<file path="src/rtl/store_buffer_pkg.sv">
// Shared widths and the entry record for the store buffer.
// Entry fields are sized here, so instances must not use ADDR_W/DATA_W wider than these defaults.
package store_buffer_pkg;

    localparam int SB_ADDR_W = 32;
    localparam int SB_DATA_W = 32;

    typedef struct packed {
        logic                 valid;
        logic [SB_ADDR_W-1:0] addr;
        logic [SB_DATA_W-1:0] data;
    } sb_entry_t;

endpackage

</file>
<file path="src/rtl/store_buffer_if.sv">
// Pipeline-side store/load signals and memory-side write port of the store buffer.
// The slave modport is the buffer itself; the master modport is its environment.
interface store_buffer_if
    import store_buffer_pkg::*;
#(
    parameter int ADDR_W = SB_ADDR_W,
    parameter int DATA_W = SB_DATA_W
) ();

    logic              StoreValid;
    logic [ADDR_W-1:0] StoreAddr;
    logic [DATA_W-1:0] StoreData;
    logic              StoreReady;
    logic              LoadValid;
    logic [ADDR_W-1:0] LoadAddr;
    logic              LoadHit;
    logic [DATA_W-1:0] LoadData;
    logic              MemBusy;
    logic              MemWriteEnable;
    logic [ADDR_W-1:0] MemAddress;
    logic [DATA_W-1:0] MemWriteData;

    modport master (
        output StoreValid, StoreAddr, StoreData, LoadValid, LoadAddr, MemBusy,
        input  StoreReady, LoadHit, LoadData, MemWriteEnable, MemAddress, MemWriteData
    );

    modport slave (
        input  StoreValid, StoreAddr, StoreData, LoadValid, LoadAddr, MemBusy,
        output StoreReady, LoadHit, LoadData, MemWriteEnable, MemAddress, MemWriteData
    );

endinterface

</file>
<file path="src/rtl/store_buffer_match.sv">
// Youngest-match lookup: scans live entries oldest to youngest so the last hit wins.
module store_buffer_match
    import store_buffer_pkg::*;
#(
    parameter int DEPTH  = 4,
    parameter int ADDR_W = SB_ADDR_W,
    parameter int DATA_W = SB_DATA_W
) (
    input  sb_entry_t                entries [DEPTH],
    input  logic [$clog2(DEPTH)-1:0] head,
    input  logic [$clog2(DEPTH):0]   count,
    input  logic [ADDR_W-1:0]        addr,
    output logic                     hit,
    output logic [DATA_W-1:0]        data
);

    localparam int PTR_W = $clog2(DEPTH);
    localparam int CNT_W = PTR_W + 1;

    logic [PTR_W-1:0] idx;

    // Age order is head, head+1, ...; only the first `count` slots are live.
    always_comb begin
        hit  = 1'b0;
        data = '0;
        idx  = '0;
        for (int i = 0; i < DEPTH; i++) begin
            idx = head + PTR_W'(i);
            if ((CNT_W'(i) < count) && entries[idx].valid &&
                (entries[idx].addr == SB_ADDR_W'(addr))) begin
                hit  = 1'b1;
                data = DATA_W'(entries[idx].data);
            end
        end
    end

endmodule

</file>
<file path="src/rtl/store_buffer.sv">
// In-order store buffer in front of the data memory, with youngest-match load forwarding.
// Optional feature: define STORE_BUFFER_COALESCE_EN to merge a store into the youngest entry of equal address.
module store_buffer
    import store_buffer_pkg::*;
#(
    parameter int DEPTH  = 4,
    parameter int ADDR_W = SB_ADDR_W,
    parameter int DATA_W = SB_DATA_W
) (
    input  logic                   Clock,
    input  logic                   Reset_n,
    store_buffer_if.slave          bus,
    output logic [$clog2(DEPTH):0] Count
);

    localparam int PTR_W = $clog2(DEPTH);
    localparam int CNT_W = PTR_W + 1;

    sb_entry_t         entries [DEPTH];
    logic [PTR_W-1:0]  headPtr;
    logic [PTR_W-1:0]  tailPtr;
    logic [PTR_W-1:0]  youngPtr;
    logic [CNT_W-1:0]  count;
    logic              notEmpty;
    logic              notFull;
    logic              drain;
    logic              coalesceMatch;
    logic              coalesce;
    logic              enqueue;
    logic              matchHit;
    logic [DATA_W-1:0] matchData;

    assign notEmpty = (count != '0);
    assign notFull  = (count < CNT_W'(DEPTH));
    assign youngPtr = tailPtr - PTR_W'(1);
    assign drain    = notEmpty & ~bus.MemBusy;

`ifdef STORE_BUFFER_COALESCE_EN
    // A head entry leaving on this edge cannot absorb the store; it is enqueued fresh instead.
    assign coalesceMatch = notEmpty && entries[youngPtr].valid &&
                           (entries[youngPtr].addr == SB_ADDR_W'(bus.StoreAddr)) &&
                           !((youngPtr == headPtr) && drain);
`else
    assign coalesceMatch = 1'b0;
`endif

    assign coalesce = bus.StoreValid & coalesceMatch;
    assign enqueue  = bus.StoreValid & notFull & ~coalesceMatch;

    assign bus.StoreReady     = notFull | coalesceMatch;
    assign bus.MemWriteEnable = drain;
    assign bus.MemAddress     = notEmpty ? ADDR_W'(entries[headPtr].addr) : '0;
    assign bus.MemWriteData   = notEmpty ? DATA_W'(entries[headPtr].data) : '0;
    assign Count              = count;

    always_ff @(posedge Clock) begin
        if (!Reset_n) begin
            headPtr <= '0;
            tailPtr <= '0;
            count   <= '0;
            for (int i = 0; i < DEPTH; i++) begin
                entries[i].valid <= 1'b0;
            end
        end else begin
            // Enqueue and drain never hit the same slot: no enqueue when full, no drain when empty.
            if (drain) begin
                entries[headPtr].valid <= 1'b0;
                headPtr                <= headPtr + PTR_W'(1);
            end
            if (enqueue) begin
                entries[tailPtr] <= '{valid: 1'b1,
                                      addr:  SB_ADDR_W'(bus.StoreAddr),
                                      data:  SB_DATA_W'(bus.StoreData)};
                tailPtr          <= tailPtr + PTR_W'(1);
            end
            if (coalesce) begin
                entries[youngPtr].data <= SB_DATA_W'(bus.StoreData);
            end
            count <= count + CNT_W'(enqueue) - CNT_W'(drain);
        end
    end

    store_buffer_match #(
        .DEPTH (DEPTH),
        .ADDR_W(ADDR_W),
        .DATA_W(DATA_W)
    ) uMatch (
        .entries(entries),
        .head   (headPtr),
        .count  (count),
        .addr   (bus.LoadAddr),
        .hit    (matchHit),
        .data   (matchData)
    );

    assign bus.LoadHit  = bus.LoadValid & matchHit;
    assign bus.LoadData = bus.LoadValid ? matchData : '0;

endmodule

</file>
<file path="src/flat_wrapper.sv">
// flat-port wrapper written by rule: the top's interface ports become plain ports
module store_buffer_flat import store_buffer_pkg::*;
#(
    parameter int DEPTH  = 4,
    parameter int ADDR_W = SB_ADDR_W,
    parameter int DATA_W = SB_DATA_W
)
  (Clock, Reset_n, Count, bus_StoreValid, bus_StoreAddr, bus_StoreData, bus_LoadValid, bus_LoadAddr, bus_MemBusy, bus_StoreReady, bus_LoadHit, bus_LoadData, bus_MemWriteEnable, bus_MemAddress, bus_MemWriteData);
  store_buffer_if #(.ADDR_W(ADDR_W), .DATA_W(DATA_W)) bus_i ();
  input  logic Clock;
  input  logic Reset_n;
  output logic [$clog2(DEPTH):0] Count;
  input wire logic [$bits(bus_i.StoreValid)-1:0] bus_StoreValid;
  input wire logic [$bits(bus_i.StoreAddr)-1:0] bus_StoreAddr;
  input wire logic [$bits(bus_i.StoreData)-1:0] bus_StoreData;
  input wire logic [$bits(bus_i.LoadValid)-1:0] bus_LoadValid;
  input wire logic [$bits(bus_i.LoadAddr)-1:0] bus_LoadAddr;
  input wire logic [$bits(bus_i.MemBusy)-1:0] bus_MemBusy;
  output wire logic [$bits(bus_i.StoreReady)-1:0] bus_StoreReady;
  output wire logic [$bits(bus_i.LoadHit)-1:0] bus_LoadHit;
  output wire logic [$bits(bus_i.LoadData)-1:0] bus_LoadData;
  output wire logic [$bits(bus_i.MemWriteEnable)-1:0] bus_MemWriteEnable;
  output wire logic [$bits(bus_i.MemAddress)-1:0] bus_MemAddress;
  output wire logic [$bits(bus_i.MemWriteData)-1:0] bus_MemWriteData;
  assign bus_i.StoreValid = bus_StoreValid;
  assign bus_i.StoreAddr = bus_StoreAddr;
  assign bus_i.StoreData = bus_StoreData;
  assign bus_i.LoadValid = bus_LoadValid;
  assign bus_i.LoadAddr = bus_LoadAddr;
  assign bus_i.MemBusy = bus_MemBusy;
  assign bus_StoreReady = bus_i.StoreReady;
  assign bus_LoadHit = bus_i.LoadHit;
  assign bus_LoadData = bus_i.LoadData;
  assign bus_MemWriteEnable = bus_i.MemWriteEnable;
  assign bus_MemAddress = bus_i.MemAddress;
  assign bus_MemWriteData = bus_i.MemWriteData;
  store_buffer #(.DEPTH(DEPTH), .ADDR_W(ADDR_W), .DATA_W(DATA_W)) u_core (.Clock(Clock), .Reset_n(Reset_n), .bus(bus_i), .Count(Count));
endmodule
</file>
<file path="config.mk">
export PLATFORM = asap7
export DESIGN_NAME = store_buffer_flat
export DESIGN_NICKNAME = d
export VERILOG_FILES = /design/src/rtl/store_buffer_pkg.sv /design/src/rtl/store_buffer_if.sv /design/src/rtl/store_buffer_match.sv /design/src/rtl/store_buffer.sv /design/src/flat_wrapper.sv
export SDC_FILE = /design/constraint.sdc
export NUM_CORES = 1
export LEC_CHECK = 0
export ABC_CLOCK_PERIOD_IN_PS = 1059
export BUFFER_PORTS_ARGS = -buffer_cell BUFx3_ASAP7_75t_R
export CAP_MARGIN = 40
export CORE_ASPECT_RATIO = 0.5
export CORE_MARGIN = 2.5
export CORE_UTILIZATION = 61
export CORNER = WC
export CTS_BUF_LIST = BUFx16f_ASAP7_75t_R
export DETAILED_ROUTE_END_ITERATION = 10
export MAX_ROUTING_LAYER = M5
export PLACE_DENSITY = 0.83
export SYNTH_ARGS = -nofsm -noshare
export SYNTH_HDL_FRONTEND = slang
export SYNTH_SLANG_ARGS = --single-unit
</file>
<file path="constraint.sdc">
# times in ps, capacitances in fF
create_clock -name Clock -period 1059 [get_ports Clock]
set_clock_uncertainty 10 [all_clocks]
set_input_delay 105.9 -clock Clock [delete_from_list [all_inputs] [get_ports Clock]]
set_output_delay 105.9 -clock Clock [all_outputs]
set_load 0.5 [all_outputs]
</file>
==> impl_metrics.json, run 1 <==
{
  "pre_cts_ws_ps": 76.9,
  "dpl.hpwl_microns": 5810,
  "ff2ff_setup_slack_ps": 469,
  "intPower_mw": 1.18,
  "max-cap-violations": 0,
  "synth_warnings": 1,
  "synth.avg_cell_area_sq_um": 0.116,
  "mostFrequentLayoutCells": "436 x AO21x1, 332 x NOR2x1, 265 x DFFHQNx1",
  "wire_length_after_detailed_routing_microns": 7960,
  "crit_path_end_kind": "output port",
  "path_buf_inv": 3,
  "path_delay_family": "simple AND/OR/NAND/NOR gates",
  "design.portCount": 203,
  "crit_path_arrival_time_ps": 948,
  "clock_edge_transition_at_the_registers_on_the_reported_setup_and_hold_paths_ps": 25,
  "netSwitchingFraction": 0.392,
  "maximum_net_fanout_on_the_critical_path": 65,
  "seq_area_frac_synth": 0.249,
  "slew_violations": 0,
  "combinational_family_with_the_most_area_after_synthesis": "compound AO/OA/AOI/OAI gates",
  "cts.hold.buffers_added": 0,
  "antenna_cells_inserted": 0,
  "yosysUniqueCellTypes": 39,
  "number_of_global_route_vias_before_repair": 21605,
  "ir_drop_worst_case_vdd_v": 0.00231,
  "htreeDepth": 1,
  "gp_congestion": 0.760,
  "critPathLaunchType": "flop",
  "fraction_of_layout_cells_with_a_size_suffix_above_1": 0.371,
  "critical-path-top-cell-by-count": "AND5x1",
  "dr_total_vias": 24920,
  "n_fill_cell": 2731,
  "comb_power_share": 0.617,
  "initialDrtViolationCount": 724,
  "critical_path_s_largest_stage_delay_ps": 140,
  "count_of_cell_instances_traversed_by_the_critical_path": 12,
  "slew_headroom": 0.175,
  "layout.core_utilization": 0.661,
  "design.die.area_sq_um": 778,
  "worst_pin_slew_ps": 264,
  "reg2reg_depth": 7,
  "failed_checks": "negative setup slack",
  "insertion_delay_ps": 100,
  "yosys_register_bits": 267,
  "layout-area-overhead-vs-synth_pct": 5.74,
  "die_h_microns": 21.0,
  "io_buffers": 202,
  "drtAntennaViolNets": 0,
  "core_area_sq_um": 501,
  "power.net_switching_mw": 0.763,
  "drc_errors": 0,
  "hold_depth": 2,
  "floorplan.initialDensity": 0.625,
  "synthXorXnorAreaFrac": 0.0379,
  "total_leakage_power_nw": 4090,
  "fin_nets": 2842,
  "grt_first_pass_wirelength_microns": 11900,
  "power.sequential.fraction": 0.292,
  "fin_hold_ws_ps": 29.4,
  "outcome": "complete, but fails checks",
  "fin_crit_sh": 1.00,
  "fp-row-count": 58,
  "synthCells": 2700,
  "cpMaxStageDelayCell": "DFFHQNx3",
  "seq_area_sq_um": 77.9,
  "grt_max_degree": 99,
  "clock.fmax_ghz": 0.940,
  "power.density_cell_area_nw_per_um2": 5880,
  "synth-simple-area-share": 0.260,
  "final_common_cell": "AO21x1",
  "clock_power_share": 0.090,
  "setup_viol": 16,
  "synth_fp_nets": 2802,
  "timing_hold_violations_final": 0,
  "synth_compound_gate_area_share": 0.372,
  "clkSinkCount": 267,
  "vias_per_cell": 8.60,
  "synth_fa_ha_area_frac": 0.00107,
  "worst_hold_path_type": "input pin to flop",
  "route.detailed.wl_per_inst_microns": 2.75,
  "grt_overflow": 0,
  "groute.usage.overall": 0.153,
  "drt_pass1_iterations": 4,
  "ordered_cell_list_for_the_critical_path": "BUFx10 -> OA211x2 -> OR3x1 -> AOI22x1 -> AND5x1 -> AND5x1 -> AND4x1 -> BUFx4f -> OR5x1 -> AOI221x1 -> OA21x2 -> BUFx3",
  "cts_tree": "built",
  "tritoncts.num_buffers": 16,
  "cp.required_ps": 943,
  "fin_ws_ps": -5.29,
  "critical_path_class": "flop to output port",
  "synthesis.area_sq_um": 313,
  "max-clock-path-buffers": 3,
  "period_minus_slack_ps": 1064,
  "clk_root_buffer_cell": "BUFx16f",
  "multiInputGateArea_sq_um": 210,
  "die_width_microns": 37.0
}
Yosys cell counts:
library cell	n	area, sq um
AND2x2	221	19.3
AND3x1	18	1.57
AND4x1	14	1.43
AND5x1	8	0.933
AO211x2	4	0.933
AO21x1	436	38.1
AO221x1	12	1.75
AO22x1	5	0.656
AO32x1	15	1.75
AO33x2	2	0.292
AOI211x1	15	2.62
AOI21x1	70	8.16
AOI221x1	32	6.53
AOI22x1	8	1.17
BUFx2	224	16.3
BUFx3	20	1.75
BUFx4f	1	0.117
BUFx6f	2	0.292
DFFHQNx1	267	77.9
FAx1	1	0.204
INVx1	151	6.60
INVx2	1	0.0583
MAJx2	1	0.131
NAND2x1	213	18.6
NAND3x1	2	0.321
NOR2x1	332	29.0
NOR3x1	6	0.962
OA211x2	179	20.9
OA21x2	187	19.1
OA22x2	5	0.729
OA31x2	33	7.22
OAI21x1	44	5.13
OAI22x1	8	1.17
OR2x2	10	0.875
OR3x1	25	2.19
OR4x1	14	1.43
OR5x1	40	4.67
XNOR2x2	67	10.7
XOR2x2	7	1.12
power groups by stage:
stage	logic, mW	registers [mW]	clock network, mW
after global placement	1.17	0.575	0
after CTS	1.18	0.569	0.175
final	1.20	0.568	0.175
after global routing	1.25	0.577	0.183
after floorplan	1.01	0.557	0
after detailed placement	1.18	0.575	0
sequential cells by signal, summed over array words and instances, names as in the netlist:
name            count
u_core.entries    260
u_core.Count        3
u_core.tailPtr      2
u_core.headPtr      2
repair_timing:
action / 4_1_cts / 5_1_grt
resized for setup: 22 / 25
setup endpoints to repair: 32 / 33
cloned: 0 / 2
setup buffers: 0 / 3
pin swaps: 0 / 0
stage by stage:
| step | setup TNS, ps | power (mW) | instance area (sq um) | instances |
|---|---|---|---|---|
| finish | -47.5 | 1.94 | 331 | 2896 |
| global route | -2.00 | 2.01 | 331 | 2896 |
| CTS | 0 | 1.93 | 330 | 2891 |
| detailed placement | 0 | 1.75 | 323 | 2863 |
| global placement | 0 | 1.74 | 323 | 2863 |
| floorplan | 0 | 1.57 | 313 | 2700 |
path summary, 6_finish.rpt:
kind                             startpoint                       endpoint
max reg2reg      u_core.Count[2]$_SDFF_PN0_     u_core.Count[1]$_SDFF_PN0_
min reg2reg   u_core.entries[234]$_DFFE_PP_  u_core.entries[234]$_DFFE_PP_
min                       bus_StoreAddr[15]  u_core.entries[177]$_DFFE_PP_
max          u_core.headPtr[1]$_SDFFE_PN0P_               bus_LoadData[15]
final cells by class:
type	count	share of cell area
Clock buffer	17	0.0165
Clock inverter	11	0.00234
Inverter	152	0.0206
Multi-Input combinational cell	2034	0.634
Sequential cell	267	0.236
Tap cell	146	0.0129
Timing Repair Buffer	269	0.0778
logic make-up after synthesis:
| family | Yosys count |
|---|---|
| xor gates and xnor gates | 74 |
| adders and majority gates | 2 |
| AOI/OAI and AO/OA | 1055 |
| and+or+nand+nor | 903 |
| DFF | 267 |
| buffers and inverters | 399 |
layer usage:
| metal | GRT usage | part of all wire | routed length (microns) | vias up |
|---|---|---|---|---|
| M7 | - | 0 | 0 | - |
| M6 | - | 0 | 0 | 0 |
| M5 | 0.0323 | 0.051 | 408 | 0 |
| M4 | 0.0299 | 0.12 | 973 | 269 |
| M3 | 0.246 | 0.49 | 3870 | 1747 |
| M2 | 0.261 | 0.34 | 2700 | 13429 |
| M1 | - | - | - | 9475 |
Note: power is estimated with default switching activity, not from simulation.
==> run 2: changes to the inputs <==
- CAP_MARGIN: 40 -> 20
- CELL_PAD_IN_SITES_DETAIL_PLACEMENT: unset -> 0
- CELL_PAD_IN_SITES_GLOBAL_PLACEMENT: unset -> 2
- CORE_UTILIZATION: 61 -> 39
- CTS_CLUSTER_DIAMETER: unset -> 30
- PLACE_DENSITY: 0.83 -> unset
- PLACE_DENSITY_LB_ADDON: unset -> 0.1
==> impl_metrics.json, run 2 (synthesized netlist as in run 1, its figures left out) <==
{
  "fin_ws_ps": -0.597,
  "max-cap-violations": 0,
  "die_h_microns": 25.0,
  "antenna_cells_inserted": 0,
  "pre_cts_ws_ps": 56.6,
  "n_fill_cell": 4239,
  "failed_checks": "negative setup slack",
  "drt_pass1_iterations": 4,
  "hold_depth": 2,
  "ff2ff_setup_slack_ps": 503,
  "fin_crit_sh": 1.00,
  "cp.required_ps": 943,
  "mostFrequentLayoutCells": "433 x AO21x1, 332 x NOR2x1, 265 x DFFHQNx1",
  "core_area_sq_um": 789,
  "insertion_delay_ps": 103,
  "fraction_of_layout_cells_with_a_size_suffix_above_1": 0.380,
  "ordered_cell_list_for_the_critical_path": "BUFx12f -> OA211x2 -> AOI21x1 -> XNOR2x2 -> OR4x1 -> OR5x1 -> BUFx4 -> OR5x1 -> AOI221x1 -> OA21x2 -> BUFx3",
  "critical-path-top-cell-by-count": "OR5x1",
  "critical_path_class": "flop to output port",
  "grt_max_degree": 90,
  "clkSinkCount": 267,
  "largest_register_ff_count": 260,
  "critPathLaunchType": "flop",
  "place_area_sq_um": 325,
  "hold_path_startpoint": "bus_StoreAddr[14]",
  "power.total_mw": 1.99,
  "clock_power_share": 0.093,
  "largest_register": "u_core.entries",
  "maximum_net_fanout_on_the_critical_path": 43,
  "groute.usage.overall": 0.127,
  "worst_hold_path_type": "input pin to flop",
  "fin_nets": 2879,
  "io_buffers": 202,
  "comb_power_share": 0.622,
  "slew_headroom": 0.177,
  "drtAntennaViolNets": 0,
  "tritoncts.num_buffers": 17,
  "reg2reg_depth": 7,
  "cpMaxStageDelayCell": "DFFHQNx3",
  "floorplan.initialDensity": 0.397,
  "critical_path.reg2reg.startpoint": "u_core.Count[2]$_SDFF_PN0_",
  "design.portCount": 203,
  "crit_path_end_kind": "output port",
  "grt_overflow": 0,
  "route.detailed.wl_per_inst_microns": 3.28,
  "final_common_cell": "AO21x1",
  "slew_violations": 0,
  "ir_drop_worst_case_vdd_v": 0.00151,
  "wire_length_after_detailed_routing_microns": 9740,
  "setup_viol": 1,
  "intPower_mw": 1.19,
  "dr_total_vias": 25317,
  "setup-tns-final_ps": -0.597,
  "total_leakage_power_nw": 4230,
  "dpl.hpwl_microns": 6860,
  "critical_path_s_largest_stage_delay_ps": 149,
  "worst_pin_slew_ps": 263,
  "clock.fmax_ghz": 0.944,
  "dp.cells": 2910,
  "stdcell_count": 2970,
  "crit_path_arrival_time_ps": 944,
  "drc_errors": 0,
  "cts.hold.buffers_added": 0,
  "die_width_microns": 45.1,
  "power.sequential.fraction": 0.285,
  "netSwitchingFraction": 0.398,
  "fp-row-count": 73,
  "min_to": "u_core.entries[176]$_DFFE_PP_",
  "power.net_switching_mw": 0.792,
  "outcome": "complete, but fails checks",
  "design.die.area_sq_um": 1130,
  "grt_first_pass_wirelength_microns": 13700,
  "final_design_area_no_fill_sq_um": 337,
  "crit-reg2reg-capture": "u_core.Count[1]$_SDFF_PN0_",
  "period_minus_slack_ps": 1060,
  "vias_per_cell": 8.52,
  "power.density_cell_area_nw_per_um2": 5900,
  "grt_setup_unrepaired": "true",
  "max-clock-path-buffers": 3,
  "cts_tree": "built",
  "clock_edge_transition_at_the_registers_on_the_reported_setup_and_hold_paths_ps": 28,
  "gp_congestion": 0.692,
  "layout-area-overhead-vs-synth_pct": 7.84,
  "initialDrtViolationCount": 482,
  "timing_hold_violations_final": 0,
  "number_of_global_route_vias_before_repair": 21687,
  "htreeDepth": 1,
  "clk_root_buffer_cell": "BUFx16f"
}
[run 2: worst max-delay path by stage]
stage | startpoint | slack, ps | endpoint | depth (start not counted)
finish | u_core.headPtr[1]$_SDFFE_PN0P_ | -0.6 | bus_LoadData[23] | 11
global route | u_core.headPtr[0]$_SDFFE_PN0P_ | -10 | bus_LoadData[0] | 16
CTS | u_core.headPtr[0]$_SDFFE_PN0P_ | -0.1 | bus_LoadData[26] | 14
detailed placement | u_core.headPtr[0]$_SDFFE_PN0P_ | 57 | bus_LoadData[23] | 14
global placement | u_core.headPtr[0]$_SDFFE_PN0P_ | 65 | bus_LoadData[23] | 14
floorplan | u_core.headPtr[1]$_SDFFE_PN0P_ | 248 | bus_LoadData[10] | 13
[run 2: power by group through the flow]
stage               clock, mW  combinational [mW]  sequential [mW]
CTS                     0.187                1.22            0.569
finish                  0.186                1.24            0.567
detailed placement          0                1.21            0.575
global route            0.196                1.30            0.576
global placement            0                1.20            0.577
floorplan                   0                1.01            0.557
[run 2: metal layers]
metal | wire [microns] | GRT usage
M7 | 0 | -
M6 | 0 | -
M2 | 4140 | 0.231
M5 | 418 | 0.0231
M3 | 4490 | 0.196
M4 | 697 | 0.0215
[run 2: per-stage QoR]
stage               hold slack (ps)   util
finish                         22.1  0.428
global route                   18.0  0.428
CTS                            15.1  0.423
detailed placement             92.0  0.412
global placement               92.2  0.412
floorplan                      88.8      -
[run 2: timing repair]
action                                  in CTS  in global routing
setup buffers                                4                 19
cloned                                       4                  6
gates resized for setup                     44                 42
hold endpoints to repair                     0                  0
endpoints found under the setup margin      33                 33
pin swaps                                    0                 30
[run 2: final cells by class]
cell class / instances / area [sq um] / area share
Inverter: 152 / 6.88 / 0.0204
Clock inverter: 12 / 1.44 / 0.00428
Tap cell: 183 / 5.34 / 0.0158
Sequential cell: 267 / 77.9 / 0.231
Clock buffer: 17 / 5.45 / 0.0162
Multi-Input combinational cell: 2034 / 210 / 0.623
Timing Repair Buffer: 303 / 30.1 / 0.0893
Timing Repair inverter: 2 / 0.175 / 0.000519
[run 2: worst max-delay path: cells and delay by family (launching register included)]
| family | cells | cell delay, ps |
|---|---|---|
| flops | 1 | 149 |
| buf+inv | 3 | 150 |
| compound gates | 4 | 192 |
| simple gates | 3 | 223 |
| xor+xnor | 1 | 64 |
==> run 3: changes to the inputs <==
- ABC_CLOCK_PERIOD_IN_PS: 1059 -> 1030
- clock period: 1059 -> 1030 ps (I/O delays scaled with it)
==> impl_metrics.json, run 3 (synthesized netlist as in run 1, its figures left out) <==
{
  "design.portCount": 203,
  "clk_root_buffer_cell": "BUFx16f",
  "antenna_cells_inserted": 0,
  "fin_nets": 2899,
  "crit_path_arrival_time_ps": 916,
  "fin_hold_ws_ps": 22.2,
  "top_routing_layer_in_use": "M5",
  "drt_pass1_iterations": 4,
  "maximum_net_fanout_on_the_critical_path": 18,
  "htreeDepth": 1,
  "fin_ws_ps": 0.996,
  "drt-m2-wl_microns": 4190,
  "critical_path_s_largest_stage_delay_ps": 123,
  "ordered_cell_list_for_the_critical_path": "BUFx12f -> BUFx12f -> AND2x4 -> AOI21x1 -> NOR2x1 -> OR4x1 -> OA21x2 -> OR5x1 -> OR4x2 -> BUFx12f -> OR5x1 -> AOI221x1 -> OA21x2 -> BUFx3",
  "fraction_of_layout_cells_with_a_size_suffix_above_1": 0.387,
  "n_fill_cell": 4250,
  "setup-tns-final_ps": 0,
  "initialDrtViolationCount": 668,
  "dp.cells": 2910,
  "cp.required_ps": 917,
  "power.density_cell_area_nw_per_um2": 6060,
  "clock_edge_transition_at_the_registers_on_the_reported_setup_and_hold_paths_ps": 27,
  "drc_errors": 0,
  "ir_drop_worst_case_vdd_v": 0.00161,
  "dr_total_vias": 25272,
  "die_h_microns": 25.0,
  "period_minus_slack_ps": 1029,
  "max-clock-path-buffers": 3,
  "crit_path_end_kind": "output port",
  "die_width_microns": 45.1,
  "pre_cts_ws_ps": 42.5,
  "fin_crit_sh": 0.999,
  "worst_hold_path_type": "input pin to flop",
  "cpMaxStageDelayCell": "DFFHQNx3",
  "outcome": "finished, final reports clean",
  "io_buffers": 202,
  "tritoncts.num_buffers": 17,
  "dpl.hpwl_microns": 6830,
  "drtAntennaViolNets": 0,
  "design.die.area_sq_um": 1130,
  "layout-area-overhead-vs-synth_pct": 9.82,
  "wire_length_after_detailed_routing_microns": 9870,
  "vias_per_cell": 8.45,
  "critical-path-top-cell-by-count": "BUFx12f",
  "largest_register": "u_core.entries",
  "wl_m3_microns": 4640,
  "gp_congestion": 0.679,
  "mostFrequentLayoutCells": "429 x AO21x1, 332 x NOR2x1, 265 x DFFHQNx1",
  "route.detailed.wl_per_inst_microns": 3.30,
  "grt_overflow": 0,
  "insertion_delay_ps": 103,
  "layout.core_utilization": 0.436,
  "grt_first_pass_wirelength_microns": 13500,
  "critical_path_class": "flop to output port",
  "slew_violations": 0,
  "final_common_cell": "AO21x1",
  "timing_hold_violations_final": 0,
  "floorplan.initialDensity": 0.397,
  "grt_max_degree": 99,
  "total_leakage_power_nw": 4450,
  "cts_tree": "built",
  "stdcell_count": 2990,
  "critPathLaunchType": "flop",
  "setup_viol": 0,
  "fp-row-count": 73,
  "clock.fmax_ghz": 0.972,
  "max-cap-violations": 0,
  "clkSinkCount": 267,
  "cts.hold.buffers_added": 0,
  "grt_setup_unrepaired": "true",
  "final_design_area_no_fill_sq_um": 344,
  "groute.usage.overall": 0.124,
  "wl_m4_microns": 660,
  "largest_register_ff_count": 260,
  "number_of_global_route_vias_before_repair": 21513,
  "power.total_mw": 2.08,
  "slew_headroom": 0.195,
  "worst_pin_slew_ps": 258,
  "core_area_sq_um": 789,
  "place_area_sq_um": 325
}
==> run 3: changes by cell type in the layout (fill, tap and decap cells not counted), sizes merged <==
cell | before | now
BUF | 320 | 343
INV | 164 | 162
CKINVDC | 2 | 1
==> run 3: cell type report <==
| type | instances | area (sq um) | area share |
|---|---|---|---|
| Timing Repair Buffer | 323 | 35.4 | 0.103 |
| Timing Repair inverter | 2 | 0.175 | 0.000509 |
| Clock inverter | 9 | 0.933 | 0.00272 |
| Clock buffer | 20 | 6.42 | 0.0187 |
| Inverter | 152 | 6.88 | 0.0200 |
| Multi-Input combinational cell | 2034 | 211 | 0.613 |
| Tap cell | 183 | 5.34 | 0.0155 |
| Sequential cell | 267 | 77.9 | 0.227 |
==> run 3: path summary, 6_finish.rpt <==
kind	startpoint	to	slack (ps)	cells past startpoint
setup / recovery	u_core.headPtr[0]$_SDFFE_PN0P_	bus_LoadData[22]	1	14
hold / removal	bus_StoreData[31]	u_core.entries[96]$_DFFE_PP_	22	2
setup reg to reg	u_core.Count[2]$_SDFF_PN0_	u_core.Count[1]$_SDFF_PN0_	342	8
hold reg to reg	u_core.entries[230]$_DFFE_PP_	u_core.entries[230]$_DFFE_PP_	92	2
==> run 3: layer usage <==
metal,vias to the layer above,GRT usage
M1,9589,-
M2,14296,0.226
M3,1149,0.194
M4,238,0.0207
M5,0,0.0210
M6,0,-
M7,-,-
==> run 3: report_power, final <==
part	leakage, nW	internal, mW	switching (mW)
Clock	153	0.108	0.0956
Combinational	3460	0.685	0.607
Sequential	838	0.466	0.116
==> run 3: worst max-delay path, delay by kind of cell (launching register included) <==
family	cells	cell delay, ps
buffers and inverters	4	158
and+or+nand+nor	6	380
DFF	1	123
AOI/OAI and AO/OA	4	128
==> run 3: timing repair <==
item | CTS | global route
gates cloned | 0 | 20
pin swaps | 0 | 16
hold endpoints to repair | 0 | 0
setup endpoints to repair | 33 | 33
gates resized for setup | 36 | 105
setup buffers | 1 | 29
